<file path="src/rtl/usb3_descramble_pkg.sv">
// Shared USB 3.0 symbol constants and the byte-wide scrambler LFSR step.
// The same step function is used on the TX side so loopback is the identity.
package usb3_descramble_pkg;

  localparam logic [7:0]  K_COM             = 8'hBC;
  localparam logic [7:0]  K_SKP             = 8'h3C;
  localparam logic [15:0] LFSR_SEED_DEFAULT = 16'h7DBD;
  // x^16 + x^5 + x^4 + x^3 + 1, Galois form, MSB is the output bit
  localparam logic [15:0] LFSR_TAPS         = 16'h0039;
  localparam int          ACC_SYMS          = 7;

  typedef enum logic [1:0] {
    SYM_DATA,
    SYM_COM,
    SYM_SKP,
    SYM_KOTHER
  } sym_kind_t;

  typedef struct packed {
    logic [15:0] state;
    logic [7:0]  ks;
  } lfsr_step_t;

  // Eight serial steps; keystream bit 0 is produced first.
  function automatic lfsr_step_t lfsr_step8(input logic [15:0] state_in);
    lfsr_step_t r;
    r.state = state_in;
    r.ks    = 8'h00;
    for (int i = 0; i < 8; i++) begin
      r.ks[i] = r.state[15];
      r.state = {r.state[14:0], 1'b0} ^ (r.state[15] ? LFSR_TAPS : 16'h0000);
    end
    return r;
  endfunction

endpackage

</file>
<file path="src/rtl/usb3_rx_pack.sv">
// Seven-symbol accumulator that repacks 0..4 surviving symbols per cycle
// into dense 4-symbol words; flush discards leftovers (bypass mode).
module usb3_rx_pack
  import usb3_descramble_pkg::*;
(
  input  logic        local_clk,
  input  logic        reset,
  input  logic        flush,
  input  logic [31:0] symbols,
  input  logic [3:0]  k,
  input  logic [2:0]  count,
  output logic [31:0] out_data,
  output logic [3:0]  out_datak,
  output logic        out_valid
);

  localparam int ACC_W = 8 * ACC_SYMS;

  logic [ACC_W-1:0]    acc_data_reg;
  logic [ACC_SYMS-1:0] acc_k_reg;
  logic [2:0]          acc_cnt_reg;

  logic [ACC_W-1:0]    comb_data;
  logic [ACC_SYMS-1:0] comb_k;
  logic [2:0]          cnt_eff;
  logic [3:0]          total;
  logic [3:0]          total_m4;

  // New symbols are left-aligned and slid in right behind the leftovers;
  // unused lanes upstream are zero so a plain OR merges them.
  always_comb begin
    cnt_eff   = flush ? 3'd0 : acc_cnt_reg;
    comb_data = (flush ? {ACC_W{1'b0}} : acc_data_reg)
              | ({symbols, 24'h000000} >> {cnt_eff, 3'b000});
    comb_k    = (flush ? {ACC_SYMS{1'b0}} : acc_k_reg)
              | ({k, 3'b000} >> cnt_eff);
    total     = {1'b0, cnt_eff} + {1'b0, count};
    total_m4  = total - 4'd4;
  end

  always_ff @(posedge local_clk) begin
    if (reset) begin
      acc_data_reg <= '0;
      acc_k_reg    <= '0;
      acc_cnt_reg  <= 3'd0;
      out_data     <= 32'h0;
      out_datak    <= 4'h0;
      out_valid    <= 1'b0;
    end else if (total >= 4'd4) begin
      out_data     <= comb_data[ACC_W-1 -: 32];
      out_datak    <= comb_k[ACC_SYMS-1 -: 4];
      out_valid    <= 1'b1;
      acc_data_reg <= {comb_data[ACC_W-33:0], 32'h0};
      acc_k_reg    <= {comb_k[ACC_SYMS-5:0], 4'h0};
      acc_cnt_reg  <= total_m4[2:0];
    end else begin
      out_valid    <= 1'b0;
      acc_data_reg <= comb_data;
      acc_k_reg    <= comb_k;
      acc_cnt_reg  <= total[2:0];
    end
  end

endmodule

</file>
<file path="src/rtl/usb3_descramble.sv">
// USB 3.0 RX descrambler: strips SKP, descrambles with COM-reseeded LFSR, repacks.
// Define USB3_RX_SKP_STATS_EN to build the saturating skp_total counter.
module usb3_descramble
  import usb3_descramble_pkg::*;
#(
  parameter logic [15:0] LFSR_SEED = LFSR_SEED_DEFAULT,
  parameter int          STRIP_SKP = 1
) (
  input  logic        local_clk,
  input  logic        reset,
  input  logic        enable,
  input  logic [31:0] in_data,
  input  logic [3:0]  in_datak,
  input  logic        in_valid,
  output logic [31:0] out_data,
  output logic [3:0]  out_datak,
  output logic        out_valid,
  output logic [2:0]  skp_removed,
  output logic [15:0] skp_total
);

  logic [7:0] lane_byte [4];
  sym_kind_t  lane_kind [4];

  generate
    for (genvar gi = 0; gi < 4; gi++) begin : g_lane
      assign lane_byte[gi] = in_data[31-8*gi -: 8];
      always_comb begin
        lane_kind[gi] = SYM_DATA;
        if (in_datak[3-gi]) begin
          if (lane_byte[gi] == K_COM)      lane_kind[gi] = SYM_COM;
          else if (lane_byte[gi] == K_SKP) lane_kind[gi] = SYM_SKP;
          else                             lane_kind[gi] = SYM_KOTHER;
        end
      end
    end
  endgenerate

  logic [15:0] lfsr_reg;
  logic [31:0] s1_data_reg;
  logic [3:0]  s1_k_reg;
  logic [2:0]  s1_cnt_reg;
  logic [2:0]  s1_skp_reg;
  logic        s1_bypass_reg;
  logic [2:0]  skp_removed_reg;

  logic [15:0] lfsr_next;
  logic [31:0] pack_d;
  logic [3:0]  pack_k;
  logic [2:0]  pack_n;
  logic [2:0]  skp_n;
  logic [31:0] aligned_d;
  logic [3:0]  aligned_k;
  lfsr_step_t  step;

  // Lanes are walked in time order so each COM reseeds for the lanes after it.
  always_comb begin
    lfsr_next = lfsr_reg;
    pack_d    = 32'h0;
    pack_k    = 4'h0;
    pack_n    = 3'd0;
    skp_n     = 3'd0;
    step      = '0;
    for (int i = 0; i < 4; i++) begin
      case (lane_kind[i])
        SYM_COM: begin
          pack_d    = {pack_d[23:0], lane_byte[i]};
          pack_k    = {pack_k[2:0], 1'b1};
          pack_n    = pack_n + 3'd1;
          lfsr_next = LFSR_SEED;
        end
        SYM_SKP: begin
          if (STRIP_SKP != 0) begin
            skp_n = skp_n + 3'd1;
          end else begin
            pack_d = {pack_d[23:0], lane_byte[i]};
            pack_k = {pack_k[2:0], 1'b1};
            pack_n = pack_n + 3'd1;
          end
        end
        SYM_KOTHER: begin
          step      = lfsr_step8(lfsr_next);
          pack_d    = {pack_d[23:0], lane_byte[i]};
          pack_k    = {pack_k[2:0], 1'b1};
          pack_n    = pack_n + 3'd1;
          lfsr_next = step.state;
        end
        default: begin
          step      = lfsr_step8(lfsr_next);
          pack_d    = {pack_d[23:0], lane_byte[i] ^ step.ks};
          pack_k    = {pack_k[2:0], 1'b0};
          pack_n    = pack_n + 3'd1;
          lfsr_next = step.state;
        end
      endcase
    end
    aligned_d = pack_d << {3'd4 - pack_n, 3'b000};
    aligned_k = pack_k << (3'd4 - pack_n);
  end

  always_ff @(posedge local_clk) begin
    if (reset) begin
      lfsr_reg        <= LFSR_SEED;
      s1_data_reg     <= 32'h0;
      s1_k_reg        <= 4'h0;
      s1_cnt_reg      <= 3'd0;
      s1_skp_reg      <= 3'd0;
      s1_bypass_reg   <= 1'b0;
      skp_removed_reg <= 3'd0;
    end else begin
      skp_removed_reg <= s1_skp_reg;
      if (!enable) begin
        lfsr_reg      <= LFSR_SEED;
        s1_data_reg   <= in_valid ? in_data : 32'h0;
        s1_k_reg      <= in_valid ? in_datak : 4'h0;
        s1_cnt_reg    <= in_valid ? 3'd4 : 3'd0;
        s1_skp_reg    <= 3'd0;
        s1_bypass_reg <= 1'b1;
      end else if (in_valid) begin
        lfsr_reg      <= lfsr_next;
        s1_data_reg   <= aligned_d;
        s1_k_reg      <= aligned_k;
        s1_cnt_reg    <= pack_n;
        s1_skp_reg    <= skp_n;
        s1_bypass_reg <= 1'b0;
      end else begin
        s1_data_reg   <= 32'h0;
        s1_k_reg      <= 4'h0;
        s1_cnt_reg    <= 3'd0;
        s1_skp_reg    <= 3'd0;
        s1_bypass_reg <= 1'b0;
      end
    end
  end

  usb3_rx_pack u_pack (
    .local_clk (local_clk),
    .reset     (reset),
    .flush     (s1_bypass_reg),
    .symbols   (s1_data_reg),
    .k         (s1_k_reg),
    .count     (s1_cnt_reg),
    .out_data  (out_data),
    .out_datak (out_datak),
    .out_valid (out_valid)
  );

  assign skp_removed = skp_removed_reg;

`ifdef USB3_RX_SKP_STATS_EN
  logic [15:0] skp_total_reg;
  logic [16:0] skp_sum;
  assign skp_sum = {1'b0, skp_total_reg} + {14'h0, skp_removed_reg};
  always_ff @(posedge local_clk) begin
    if (reset) skp_total_reg <= 16'h0000;
    else       skp_total_reg <= skp_sum[16] ? 16'hFFFF : skp_sum[15:0];
  end
  assign skp_total = skp_total_reg;
`else
  assign skp_total = 16'h0000;
`endif

endmodule

</file>
<file path="config.mk">
export PLATFORM = asap7
export DESIGN_NAME = usb3_descramble
export DESIGN_NICKNAME = d
export VERILOG_FILES = /design/src/rtl/usb3_descramble_pkg.sv /design/src/rtl/usb3_rx_pack.sv /design/src/rtl/usb3_descramble.sv
export SDC_FILE = /design/constraint.sdc
export NUM_CORES = 1
export LEC_CHECK = 0
export ABC_CLOCK_PERIOD_IN_PS = 810
export BUFFER_PORTS_ARGS = -buffer_cell BUFx2_ASAP7_75t_R
export CORE_ASPECT_RATIO = 1.75
export CORE_MARGIN = 1.5
export CORE_UTILIZATION = 25
export CORNER = BC
export DETAILED_ROUTE_END_ITERATION = 10
export PLACE_DENSITY = 0.46
export REMOVE_ABC_BUFFERS = 1
export SKIP_CTS_REPAIR_TIMING = 1
export SLEW_MARGIN = 25
export SYNTH_ARGS = -nofsm -noshare
export SYNTH_HDL_FRONTEND = slang
export SYNTH_SLANG_ARGS = --single-unit
</file>
<file path="constraint.sdc">
# times in ps, capacitances in fF
create_clock -name local_clk -period 810 [get_ports local_clk]
set_input_delay 81 -clock local_clk [delete_from_list [all_inputs] [get_ports local_clk]]
set_output_delay 81 -clock local_clk [all_outputs]
set_load 1 [all_outputs]
</file>
## Word-level counts from Yosys, hierarchy flattened

Cells that the tools add are included.

| word-level totals | value |
|---|---|
| output and inout port bits | 56 |
| logic and storage cells | 177 |
| bits in registers | 165 |
| input port bits | 40 |

| operators by class | value |
|---|---|
| $add $sub $neg | 9 |
| muxes and demuxes | 81 |
| eq/ne operators | 20 |
| reductions and logical operators | 7 |
| magnitude comparators | 1 |
| shifts and indexed selects | 4 |
| bitwise gates (word level) | 40 |

Operator list:

| kind | number |
|---|---|
| $xor A16 B6 Y16 | 32 |
| $mux W6 | 32 |
| $pmux W32 S2 | 3 |
| $pmux W16 S2 | 4 |
| $mux W56 | 2 |
| $mux W32 | 3 |
| $or A56 B56 Y56 | 1 |
| $shr A56 B6 Y56 | 1 |
| $mux W3 | 11 |
| $eq A8 B6 Y1 const B | 4 |
| $eq A8 B8 Y1 const B | 4 |
| $shl A32 B6 Y32 | 1 |
| $xor A8 B8 Y8 | 4 |
| $pmux W4 S2 | 3 |
| $add A3 B1 Y3 const B | 6 |
| $eq A2 B2 Y1 const B | 8 |
| $mux W2 | 8 |
| $pmux W8 S2 | 1 |
| $mux W7 | 2 |
| $mux W4 | 3 |
| $reduce_or A2 Y1 | 6 |
| $mux W1 | 9 |
| $eq A2 B1 Y1 const B | 4 |
| $or A7 B7 Y7 | 1 |
| other kinds (8) | 9 |

## Logic depth before layout (Yosys ltp)

Gate-level depths: netlist of run 1.

| logic depth | value |
|---|---|
| depth in word-level cells | 70 |
| gate-level depth with buffers | 14 |
| gate-level depth less buffers | 11 |

## By module

Synthesis of run 1 repeated with hierarchy kept, for this count alone.

| second synthesis, totals | value |
|---|---|
| cells, all modules | 1,475 |
| area, all modules | 183.635 sq um |

By module, submodules not included:

| module | cells an instance | times used | seq. area each (sq um) | area each (sq um) |
|---|---|---|---|---|
| usb3_descramble | 848 | 1 | 17.788 | 100.660 |
| usb3_rx_pack | 627 | 1 | 30.035 | 82.975 |

## Worst setup path after synthesis of run 1

Ideal clock, no wire load.

| timing path | value |
|---|---|
| path type | input to register |
| start | in in_data[27] |
| end | reg s1_data_reg[15] |
| required time | 794.8 ps |
| slack | 417.6 ps |
| path buffers | 2 |
| library setup time | 15.2 ps |
| arrival time | 377.2 ps |
| stages | 13 |
| cell sequence | AND4x2 BUFx3 AND3x2 AO32x1 XOR2x2 AO21x1 XNOR2x2 XNOR2x2 AO21x1 BUFx3 NAND3x1 AND4x1 OA211x2 |

| between the ends | value |
|---|---|
| cells in the longest elaborated chain, start to end | 38 |
| elaborated cells between the ends (all ways) | 62 |
| those cells by class | 4 x add/sub; 5 x eq/ne; 1 x shift; 25 x mux; 26 x bitwise; 1 x reduce/logical |

Ends and longest elaborated chain:

| what | RTL line | text |
|---|---|---|
| start, declared | usb3_descramble.sv:12 | `input logic [31:0] in_data,` |
| $eq A8 B6 Y1 | usb3_descramble.sv:32 | `else if (lane_byte[gi] == K_SKP) lane_kind[gi] = SYM_SKP;` |
| $mux W1 | usb3_descramble.sv:32 |  |
| $mux W2 (*) | usb3_descramble.sv:31 | `if (lane_byte[gi] == K_COM) lane_kind[gi] = SYM_COM;` |
| $mux W2 (*) | usb3_descramble.sv:30 | `if (in_datak[3-gi]) begin` |
| $eq A2 B1 Y1 or $eq A2 B2 Y1 (tied branches) | usb3_descramble.sv:65 | `case (lane_kind[i])` |
| $pmux W16 S2 | usb3_descramble.sv:65 |  |
| $mux W6 or $xor A16 B6 Y16 (tied branches) | usb3_descramble_pkg.sv:31 | `r.state = {r.state[14:0], 1'b0} ^ (r.state[15] ? LFSR_TAPS : 16'h0000);` |
| $xor A16 B6 Y16 or $mux W6 (tied branches) | usb3_descramble_pkg.sv:31 |  |
| [... 13 more ...] | -- |  |
| $xor A16 B6 Y16 (4 in series) | usb3_descramble_pkg.sv:31 |  |
| $pmux W16 S2 | usb3_descramble.sv:65 |  |
| $xor A16 B6 Y16 (7 in series) | usb3_descramble_pkg.sv:31 |  |
| $xor A8 B8 Y8 | usb3_descramble.sv:90 | `pack_d = {pack_d[23:0], lane_byte[i] ^ step.ks};` |
| $pmux W32 S2 | usb3_descramble.sv:65 |  |
| $shl A32 B6 Y32 (*) | usb3_descramble.sv:97 | `aligned_d = pack_d << {3'd4 - pack_n, 3'b000};` |
| $mux W32 (*) | usb3_descramble.sv:119 | `end else if (in_valid) begin` |
| $mux W32 (*) | usb3_descramble.sv:112 | `if (!enable) begin` |
| end signal, assigned | usb3_descramble.sv:114 | `s1_data_reg <= in_valid ? in_data : 32'h0;` |
| end signal, assigned | usb3_descramble.sv:121 | `s1_data_reg <= aligned_d;` |
| end, declared | usb3_descramble.sv:40 | `logic [31:0] s1_data_reg;` |

Mark *: on every way between the ends. The rest lies on a longest branch, timed or not.
A chain may end at the register's enable or synchronous reset.

## Worst setup path in the final report of run 1

| timing path | value |
|---|---|
| start | reg s1_bypass_reg |
| end | reg u_pack.out_data[28] |

| between the ends | value |
|---|---|
| cells in the longest elaborated chain, start to end | 3 |
| elaborated cells between the ends (all ways) | 6 |
| those cells by class | 1 x add/sub; 1 x order compare; 1 x shift; 2 x mux; 1 x bitwise |

Ends and longest elaborated chain:

| what | RTL line | text |
|---|---|---|
| start, declared | usb3_descramble.sv:44 | `logic s1_bypass_reg;` |
| start signal, assigned | usb3_descramble.sv:108 | `s1_bypass_reg <= 1'b0;` |
| start signal, assigned | usb3_descramble.sv:118 | `s1_bypass_reg <= 1'b1;` |
| start signal, assigned | usb3_descramble.sv:125 | `s1_bypass_reg <= 1'b0;` |
| $mux W3 | usb3_rx_pack.sv:32 | `cnt_eff = flush ? 3'd0 : acc_cnt_reg;` |
| $add A3 B3 Y4 or $shr A56 B6 Y56 (tied branches) | usb3_rx_pack.sv:37, usb3_rx_pack.sv:34 |  |
| $ge A4 B3 Y1 or $or A56 B56 Y56 (tied branches) | usb3_rx_pack.sv:49, usb3_rx_pack.sv:34 |  |
| end signal, assigned | usb3_rx_pack.sv:50 | `out_data <= comb_data[ACC_W-1 -: 32];` |
| end, declared | usb3_rx_pack.sv:12 | `output logic [31:0] out_data,` |

Several ways; a longest one is shown, not always the timed one.

==> results of run 1 <==
==> critical path, cell delays in order, from the launching register on <==
cell and delay (ps):
DFFHQNx1 91, AND2x2 44, INVx1 32, FAx1 27, INVx1 16, OA211x2 27, OR2x2 72, INVx1 95
AO22x1 43
==> kinds of logic (layout without fill, tap and decap cells) <==
group	Yosys count	count (layout)	synth area share [%]
buffers and inverters	256	235	9.04
DFF	164	164	27.7
other	1	16	0.0254
AOI/OAI and AO/OA	512	512	36.9
and+or+nand+nor	316	316	17.0
xor gates and xnor gates	96	96	9.02
adders and majority gates	3	3	0.271
==> layer usage <==
metal,vias to the layer above,wire length (um)
M1,4836,-
M2,7395,1750
M3,647,3220
M4,115,270
M5,0,258
M6,0,0
M7,-,0
==> cell type report <==
cell class,instances,share of cell area (%)
Clock buffer,25,3.77
Clock inverter,7,0.459
Inverter,118,2.80
Multi-Input combinational cell,927,59.2
Sequential cell,164,26.0
Tap cell,256,4.05
Tie cell,16,0.380
Timing Repair Buffer,85,3.41
==> cell usage after synthesis (31+ instances only) <==
library cell | number | area, um^2
INVx1 | 118 | 5.16
NOR2x1 | 45 | 3.94
AOI21x1 | 31 | 3.62
OAI21x1 | 33 | 3.85
XNOR2x2 | 67 | 10.7
AO32x1 | 49 | 5.72
AO22x1 | 45 | 5.90
AO21x1 | 101 | 8.84
AND3x1 | 54 | 4.72
NAND2x1 | 39 | 3.41
OA21x2 | 51 | 5.21
OR3x1 | 37 | 3.24
DFFHQNx1 | 164 | 47.8
OAI22x1 | 48 | 7.00
OA22x2 | 41 | 5.98
AND2x2 | 79 | 6.91
BUFx2 | 126 | 9.19
==> power groups by stage <==
stage	clock network, uW	logic (uW)	registers (uW)
after floorplan	0	1560	382
after global placement	0	1770	394
after detailed placement	0	1770	394
after CTS	396	1780	385
after global routing	405	1840	385
final	389	1780	384
==> metrics by stage <==
stage	util, %	hold slack (ps)	cells	setup WS (ps)	total power [uW]
global placement	25.8	33.5	1566	323	2160
CTS	26.9	29.0	1598	322	2560
finish	26.9	33.3	1598	315	2560
global route	26.9	33.9	1598	297	2630
floorplan	-	32.4	1225	134	1940
detailed placement	25.8	33.5	1566	322	2160
==> how the worst max path moves through the flow <==
stage                                from                 endpoint
floorplan                   s1_bypass_reg  u_pack.acc_data_reg[51]
global placement    u_pack.acc_cnt_reg[1]      u_pack.out_data[29]
global route                s1_bypass_reg      u_pack.out_data[28]
finish                      s1_bypass_reg      u_pack.out_data[28]
detailed placement  u_pack.acc_cnt_reg[1]      u_pack.out_data[29]
CTS                         s1_bypass_reg      u_pack.out_data[28]
==> summary.md, run 1 <==
| Metric | Value |
|---|---|
| Combinational power share | `69.7%` |
| Worst slew pin tran | `193 ps` |
| Clock sink count | `164` |
| Hold_sp | `s1_skp_reg[1]` |
| Final min period | `495 ps` |
| Full die area | `862 um^2` |
| Ys flop type | `DFFHQNx1` |
| PwrDens | `13900 mW/mm^2` |
| RSZ-0062 raised after global routing | `false` |
| Die outline width | `22.9 um` |
| Hold Vio Cnt, Final | `0` |
| Worst VDD drop | `6.16 mV` |
| Worst Skew | `12.2 ps` |
| Via count | `13000` |
| # rows | `128` |
| Clock Latency Late Sink | `66 ps` |
| Reg2reg start | `s1_bypass_reg` |
| Yosys warning total | `1` |
| Flop pwr share | `15.0%` |
| Run status | `finished clean` |
| Gr busiest metal | `M3` |
| Hold Crit Class | `reg -> reg` |
| M3 Use GR | `18.2%` |
| P&R area growth vs syn | `6.87%` |
| Int Pwr | `1580 uW` |
| Gr ovfl total | `0` |
| TNS Setup | `0 ps` |
| Hpwl dp | `4.36 mm` |
| Post-synthesis cell area | `172 um^2` |
| Vias per cell | `8.13` |
| Share of cells above drive strength 1 | `34.1%` |
| Longest Clk Path Bufs | `2` |
| Slew HR | `39.7%` |
| Worst R2R End | `u_pack.out_data[28]` |
| Worst hold path depth | `1` |
| Post-route antenna net violation count | `0` |
| DRT Pass-1 Iters | `4` |
| NetSw | `975 uW` |
| FMAX | `2.02 GHz` |
| Global-route wire length before repair | `7.78 mm` |
| Crit. End Element | `flop` |
| Max-Cap Viols | `0` |
| Reg2Reg Depth | `8` |
| Sequential fraction of the synthesis area | `27.7%` |
| Final Max Slew Viols | `0` |
| DR WL/cell | `3.44 um` |
| M4 usage | `1.36%` |
| Drt initial violations | `300` |
| DRT Wirelength | `5.50 mm` |
| Post-DP Area | `176 um^2` |
| H-tree levels | `4` |
| Synth cell types | `48` |
| Setup-failing EPs final | `0` |
| Commonest non-fill, non-tap cells in the layout | `DFFHQNx1 (164), INVx1 (118), AO21x1 (101), BUFx2 (80), AND2x2 (79)` |
| Clk pwr share | `15.2%` |
| Slack of the worst reg-to-reg path | `315 ps` |
| GR Util M2 | `13.2%` |
| Type of origin of the critical path | `flop` |
| Port bufs | `79` |
| Period utilization | `61.1%` |
| Worst EP arrival | `548 ps` |
| Commonest non-fill, non-tap cell in the layout | `DFFHQNx1` |
| Post-route cell area | `184 um^2` |
| Core Area | `685 um^2` |
| Async S/R FF share, synth | `0%` |
| Total GRT Usage | `7.44%` |
| CTS Buf Count | `17` |
| Max FFs per register | `56` |
| Initial Util | `25.2%` |
| Leakage power | `0.114 uW` |
| Mapped Cells | `1348` |
| Fillers | `3071` |
| Crit-path max FO | `35` |
| # nets final | `1370` |
| FF+latch area | `47.8 um^2` |
| Reg clk slew, reported paths | `10 ps` |
| Largest net degree at the start of global routing | `48` |
| Clk root buf | `BUFx8` |
| CTS tree | `built` |
| CP Data Required Time | `863 ps` |
| Synthesized flop and latch total | `164` |
| Net Sw Frac | `38.1%` |
| N_diodes | `0` |
| Crit Path Class | `reg -> reg` |
| Multi-input logic area | `109 um^2` |
| Vias in the first global route | `11700` |
| Avg Inst Size Synth | `0.128 um^2` |
| RD Place Congestion | `0.594` |
| # IOs | `96` |
| Remaining routing DRC violations | `0` |
| Die height | `37.7 um` |
| Worst hold endpoint | `skp_removed[1]` |
Power figures use the tool's default switching activity.
==> run 2: changes to the inputs <==
Settings changed: ABC_CLOCK_PERIOD_IN_PS 810 to 400, PLACE_DENSITY 0.46 to 0.47.
Clock period 810 ps to 400 ps, I/O delays scaled along.
==> run 2 against run 1 <==
  * Core utilization is 0.90 points higher
  * Setup slack worse by 300 ps
  * Final area is 3.4% higher
  * Sequential share of layout area is 0.84 points lower
  * Via count is 1.8% higher
  * Die area stayed put
  * Global-route usage hardly changed
  * Routed wire length is 0.55% higher
  * Hold slack worse by 32 ps
  * Combinational power is 110% higher
==> summary.md, run 2 (synthesis gave the netlist of run 1 again) <==
| Metric | Value |
|---|---|
| Run status | `finished clean` |
| DRT Pass-1 Iters | `4 (unchanged)` |
| Port bufs | `79 (unchanged)` |
| Max-Cap Viols | `0 (unchanged)` |
| Commonest non-fill, non-tap cell in the layout | `DFFHQNx1` |
| Die height | `37.7 um (unchanged)` |
| DRT Wirelength | `5.53 mm (+0.55%)` |
| Full die area | `862 um^2 (unchanged)` |
| # nets final | `1436 (+4.8%)` |
| RSZ-0062 raised after global routing | `false` |
| P&R area growth vs syn | `10.5%` |
| Post-route antenna net violation count | `0 (unchanged)` |
| Crit. End Element | `flop` |
| Share of cells above drive strength 1 | `37.2% (+3.1 points)` |
| Hpwl dp | `4.49 mm (+2.9%)` |
| Power Total | `5270 uW (+110%)` |
| Clock Latency Late Sink | `65 ps (about the same)` |
| Clk root buf | `BUFx8` |
| Reg clk slew, reported paths | `14 ps (+3 ps)` |
| Global-route wire length before repair | `7.77 mm (about the same)` |
| Vias per cell | `7.95 (-2.3%)` |
| Crit path launch | `lfsr_reg[13]` |
| # IOs | `96 (unchanged)` |
| Die outline width | `22.9 um (unchanged)` |
| Worst Skew | `9.29 ps (-2.95 ps)` |
| Worst EP arrival | `439 ps (-110 ps)` |
| Slew HR | `52.2% (+12 points)` |
| Hold Vio Cnt, Final | `0 (unchanged)` |
| CTS tree | `built` |
| Hold Crit Class | `in -> reg` |
| Final Util | `27.8% (+0.90 points)` |
| RD Place Congestion | `0.580 (-2.4%)` |
| Crit-path max FO | `8 (-77%)` |
| Fillers | `3102 (+1.0%)` |
| Crit Path Class | `reg -> reg` |
| Worst VDD drop | `14.5 mV (+140%)` |
| Largest net degree at the start of global routing | `57 (+19%)` |
| Final min period | `387 ps (-108 ps)` |
| Vias in the first global route | `11900 (+1.7%)` |
| Commonest non-fill, non-tap cells in the layout | `DFFHQNx1 (164), INVx1 (118), AO21x1 (101), BUFx2 (90), AND2x2 (79)` |
| Initial Util | `25.2% (unchanged)` |
| FF+latch area | `47.8 um^2 (unchanged)` |
| Total GRT Usage | `7.47% (+0.032 points)` |
| Final Max Slew Viols | `0 (unchanged)` |
| PwrDens | `27700 mW/mm^2 (+99%)` |
| H-tree levels | `4 (unchanged)` |
| Period utilization | `96.7% (+36 points)` |
| Reg2reg start | `lfsr_reg[13]` |
| Multi-input logic area | `109 um^2 (unchanged)` |
| Type of origin of the critical path | `flop` |
| Hold_sp | `in_data[3]` |
| Longest Clk Path Bufs | `2 (unchanged)` |
| Leakage power | `0.121 uW (+5.9%)` |
| Core Area | `685 um^2 (unchanged)` |
| CTS Buf Count | `17 (unchanged)` |
| Setup-failing EPs final | `0 (unchanged)` |
| Remaining routing DRC violations | `0 (unchanged)` |
| CP Data Required Time | `452 ps (-411 ps)` |
| DR WL/cell | `3.32 um (-3.4%)` |
| N_diodes | `0 (unchanged)` |
| FMAX | `2.59 GHz (+28%)` |
| # rows | `128 (unchanged)` |
| Gr ovfl total | `0 (unchanged)` |
| Max FFs per register | `56 (unchanged)` |
| Via count | `13200 (+1.8%)` |
| Worst slew pin tran | `153 ps (-39.9 ps)` |
| Clock sink count | `164 (unchanged)` |
| Drt initial violations | `291 (-3.0%)` |
==> run 2: cell types whose count changed in the layout (fill, tap and decap cells not counted), sizes merged <==
cell	delta
CKINVDC	+1
BUF	+64
INV	+1
==> run 2: worst max-delay path, stage by stage (launching register included) <==
cell,delay (ps)
DFFHQNx1,67
XNOR2x2,32
XNOR2x2,26
OA211x2,29
AO211x2,26
OA211x2,34
NOR2x1,12
XNOR2x2,27
AO21x1,36
NAND3x1,27
AND4x1,27
OA211x2,21
==> run 2: metrics by stage <==
| step | instances | cell area (um^2) | setup TNS (ps) | worst slack, ps | hold slack (ps) |
|---|---|---|---|---|---|
| 2_1_floorplan | 1225 | 163 | -21989 | -276 | 32.4 |
| 3_3_place_gp | 1622 | 182 | 0 | 5.41 | 33.7 |
| 3_5_place_dp | 1622 | 182 | 0 | 4.55 | 34.1 |
| 4_1_cts | 1654 | 190 | 0 | 17.9 | -4.50 |
| 5_1_grt | 1664 | 190 | 0 | 9.37 | 0.187 |
| 6_report | 1664 | 190 | 0 | 13.3 | 0.898 |
==> run 2: path summary, 6_finish.rpt <==
| kind | end | slack (ps) | depth (start not counted) |
|---|---|---|---|
| min | s1_data_reg[3] | 0.9 | 3 |
| max reg2reg | s1_data_reg[31] | 13 | 11 |
| max | s1_data_reg[31] | 13 | 11 |
| min reg2reg | skp_removed[2] | 32 | 1 |
==> run 2: layout make-up <==
cell class	count	share of cell area, %
multi-input combinational	927	57.2
sequential	164	25.1
tap	256	3.92
timing repair buffer	151	6.35
clock inverter	9	0.712
tie	16	0.368
inverter	118	2.71
clock buffer	23	3.59
==> run 2: routing by layer <==
layer	track usage, %	vias up	wire [um]
M2	12.9	7437	1730
M5	2.99	0	284
M3	18.3	678	3230
M4	1.47	140	274
M6	0	0	0
M1	-	4968	-
M7	0	-	0
==> run 2: power breakdown <==
group | internal (uW) | switching, uW
clock network | 512 | 297
logic | 2060 | 1630
registers | 706 | 63.4
==> run 3: changes to the inputs <==
Settings changed: CORE_UTILIZATION 25 to 55, GPL_TIMING_DRIVEN set to 0, PLACE_DENSITY 0.47 to 0.83, REMOVE_ABC_BUFFERS 1 to unset.
==> run 3 against run 2 <==
  * Setup slack improved by 12 ps
  * Core utilization is 35 points higher
  * Critical path type unchanged
  * Largest cell class unchanged
  * Final area rose by 1.5%
  * Count of clock-buffer cells in the layout shrank 4
  * Total power decreased by 0.26%
  * Cell count decreased by 1.0%
  * Routed wire length decreased by 9.8%
  * First-iteration DRC count increased by 48%
  * Highest routed layer is now M7
  * Global-route usage grew 6.1 points
==> summary.md, run 3 (synthesis gave the netlist of run 1 again) <==
| Metric | Value |
|---|---|
| Run status | `finished clean` |
| Hold Vio Cnt, Final | `0 (unchanged)` |
| DR WL/cell | `3.03 um (-8.8%)` |
| Drt initial violations | `430 (+48%)` |
| Crit Path Class | `reg -> reg` |
| Total GRT Usage | `13.6% (+6.1 points)` |
| Clock sink count | `164 (unchanged)` |
| DRT Wirelength | `4.99 mm (-9.8%)` |
| Worst VDD drop | `19.0 mV (+31%)` |
| CTS Buf Count | `17 (unchanged)` |
| Full die area | `433 um^2 (-50%)` |
| Initial Util | `55.7% (+30 points)` |
| Post-DP Area | `184 um^2 (+1.1%)` |
| Core Area | `310 um^2 (-55%)` |
| DRT Pass-1 Iters | `4 (unchanged)` |
| PwrDens | `27200 mW/mm^2 (-1.7%)` |
| P&R area growth vs syn | `12.1%` |
| Post-route cell area | `193 um^2 (+1.5%)` |
| Clock Latency Late Sink | `61 ps (-4 ps)` |
| Worst slew pin tran | `76.7 ps (-76.2 ps)` |
| Power Total | `5250 uW (-0.26%)` |
| Type of origin of the critical path | `flop` |
| Worst stage delay on the critical path | `35 ps (-31 ps)` |
| Reg clk slew, reported paths | `11 ps (-2 ps)` |
| Crit. End Element | `flop` |
| Global-route wire length before repair | `7.16 mm (-7.9%)` |
| Hpwl dp | `4.12 mm (-8.1%)` |
| Slew HR | `76.0% (+24 points)` |
| Final min period | `375 ps (-11.9 ps)` |
| Hold Crit Class | `in -> reg` |
| M4 wire length | `442 um (+61%)` |
| Period utilization | `93.7% (-3.0 points)` |
| Crit-path max FO | `7 (-1)` |
| Remaining routing DRC violations | `0 (unchanged)` |
| M3 wire len | `2.66 mm (-18%)` |
| Crit path launch | `lfsr_reg[14]` |
| Die height | `26.4 um (-30%)` |
| Max FFs per register | `56 (unchanged)` |
| RSZ-0062 raised after global routing | `false` |
| Worst EP arrival | `418 ps (-21 ps)` |
| Vias per cell | `8.48 (+6.7%)` |
| Setup-failing EPs final | `0 (unchanged)` |
| # IOs | `96 (unchanged)` |
| Largest net degree at the start of global routing | `18 (-68%)` |
| H-tree levels | `4 (unchanged)` |
| Placed cell count | `1610 (-0.74%)` |
| Non-filler cells, final | `1647 (-1.0%)` |
| Reg2reg start | `lfsr_reg[14]` |
| Gr ovfl total | `0 (unchanged)` |
| Worst hold path depth | `2 (-1)` |
| CP max-delay cell | `DFFHQNx1` |
| Via count | `14000 (+5.6%)` |
| Worst Skew | `6.56 ps (-2.73 ps)` |
| Reg2Reg Depth | `14 (+3)` |
| # rows | `86 (-33%)` |
| Post-route antenna net violation count | `0 (unchanged)` |
| Die outline width | `16.4 um (-28%)` |
| Clk root buf | `BUFx8` |
| Commonest non-fill, non-tap cells in the layout | `BUFx2 (206), DFFHQNx1 (164), INVx1 (118), AO21x1 (101), AND2x2 (79)` |
| FMAX | `2.67 GHz (+3.2%)` |
| CTS tree | `built` |
| Max-Cap Viols | `0 (unchanged)` |
| M2 Wirelength | `1.21 mm (-30%)` |
| Final Util | `62.4% (+35 points)` |
| Leakage power | `0.123 uW (+1.9%)` |
| Crit. path cell count | `14 (+3)` |
| Slack of the worst reg-to-reg path | `25 ps (+12 ps)` |
| Final Max Slew Viols | `0 (unchanged)` |
| Buf/Inv on CP | `3 (+3)` |
| Port bufs | `75 (-5.1%)` |
| Longest Clk Path Bufs | `2 (unchanged)` |
| CP cell instances | `BUFx2 > XOR2x2 > XNOR2x2 > AO21x1 > OA22x2 > BUFx6f > XOR2x2 > OA211x2 > AO221x1 > BUFx6f > AND3x1 > AO21x2 > OA211x2 > AOI211x1` |
| RD Place Congestion | `0.660 (+14%)` |
| Commonest non-fill, non-tap cell in the layout | `BUFx2` |
| N_diodes | `0 (unchanged)` |
| # nets final | `1503 (+4.7%)` |
| Worst Setup EP | `s1_data_reg[22]` |
| Vias in the first global route | `12800 (+7.7%)` |
| Share of cells above drive strength 1 | `40.0% (+2.8 points)` |
| CP top delay family | `compound AO/OA/AOI/OAI gates` |
| CP Data Required Time | `443 ps (-9 ps)` |
| Worst R2R End | `s1_data_reg[22]` |
-- run 3: cell types whose count changed in the layout (fill, tap and decap cells not counted), moves of 3 or more --
cell and change:
BUFx3 -51, BUFx2 +116, CKINVDCx5p33 +3, CKINVDCx6p67 +4
-- run 3: report_power, final --
group          internal (uW)  total [uW]  switching (uW)
clock network            453         772             319
logic                   2100        3730            1630
registers                706         748            41.9
total                   3260        5250            1990
-- run 3: worst min path at each step --
stage                  start               to  slack [ps]
6_report         in_data[19]  s1_data_reg[19]           3
5_1_grt          in_data[14]  s1_data_reg[14]         0.2
4_1_cts           in_data[0]   s1_data_reg[0]          -6
3_5_place_dp   s1_skp_reg[2]   skp_removed[2]          33
3_3_place_gp   s1_skp_reg[2]   skp_removed[2]          33
2_1_floorplan  s1_skp_reg[1]   skp_removed[1]          33
-- run 3: stage by stage --
stage	hold WS [ps]	setup TNS, ps	setup slack [ps]
floorplan	32.8	0	48.6
global placement	33.2	0	1.75
detailed placement	33.1	-3.74	-1.89
CTS	-5.64	0	29.8
global route	0.172	0	17.7
finish	3.11	0	25.2
-- run 3: final cells by class --
class                      count  area (um^2)
fill                        1594          117
clock inverter                13         3.44
buffer                       138         10.4
tap                          172         5.02
sequential                   164         47.8
tie                           16        0.700
clock buffer                  19         5.86
inverter                     118         5.16
timing repair buffer          80         5.83
multi-input combinational    927          109
-- run 3: per-layer routing --
layer / share of wire [%] / track usage (%)
M2: 24 / 20.7
M3: 53 / 30.8
M4: 8.9 / 2.52
M5: 13 / 11.2
M6: 0.020 / 0.0146
M7: 0.50 / 0.578
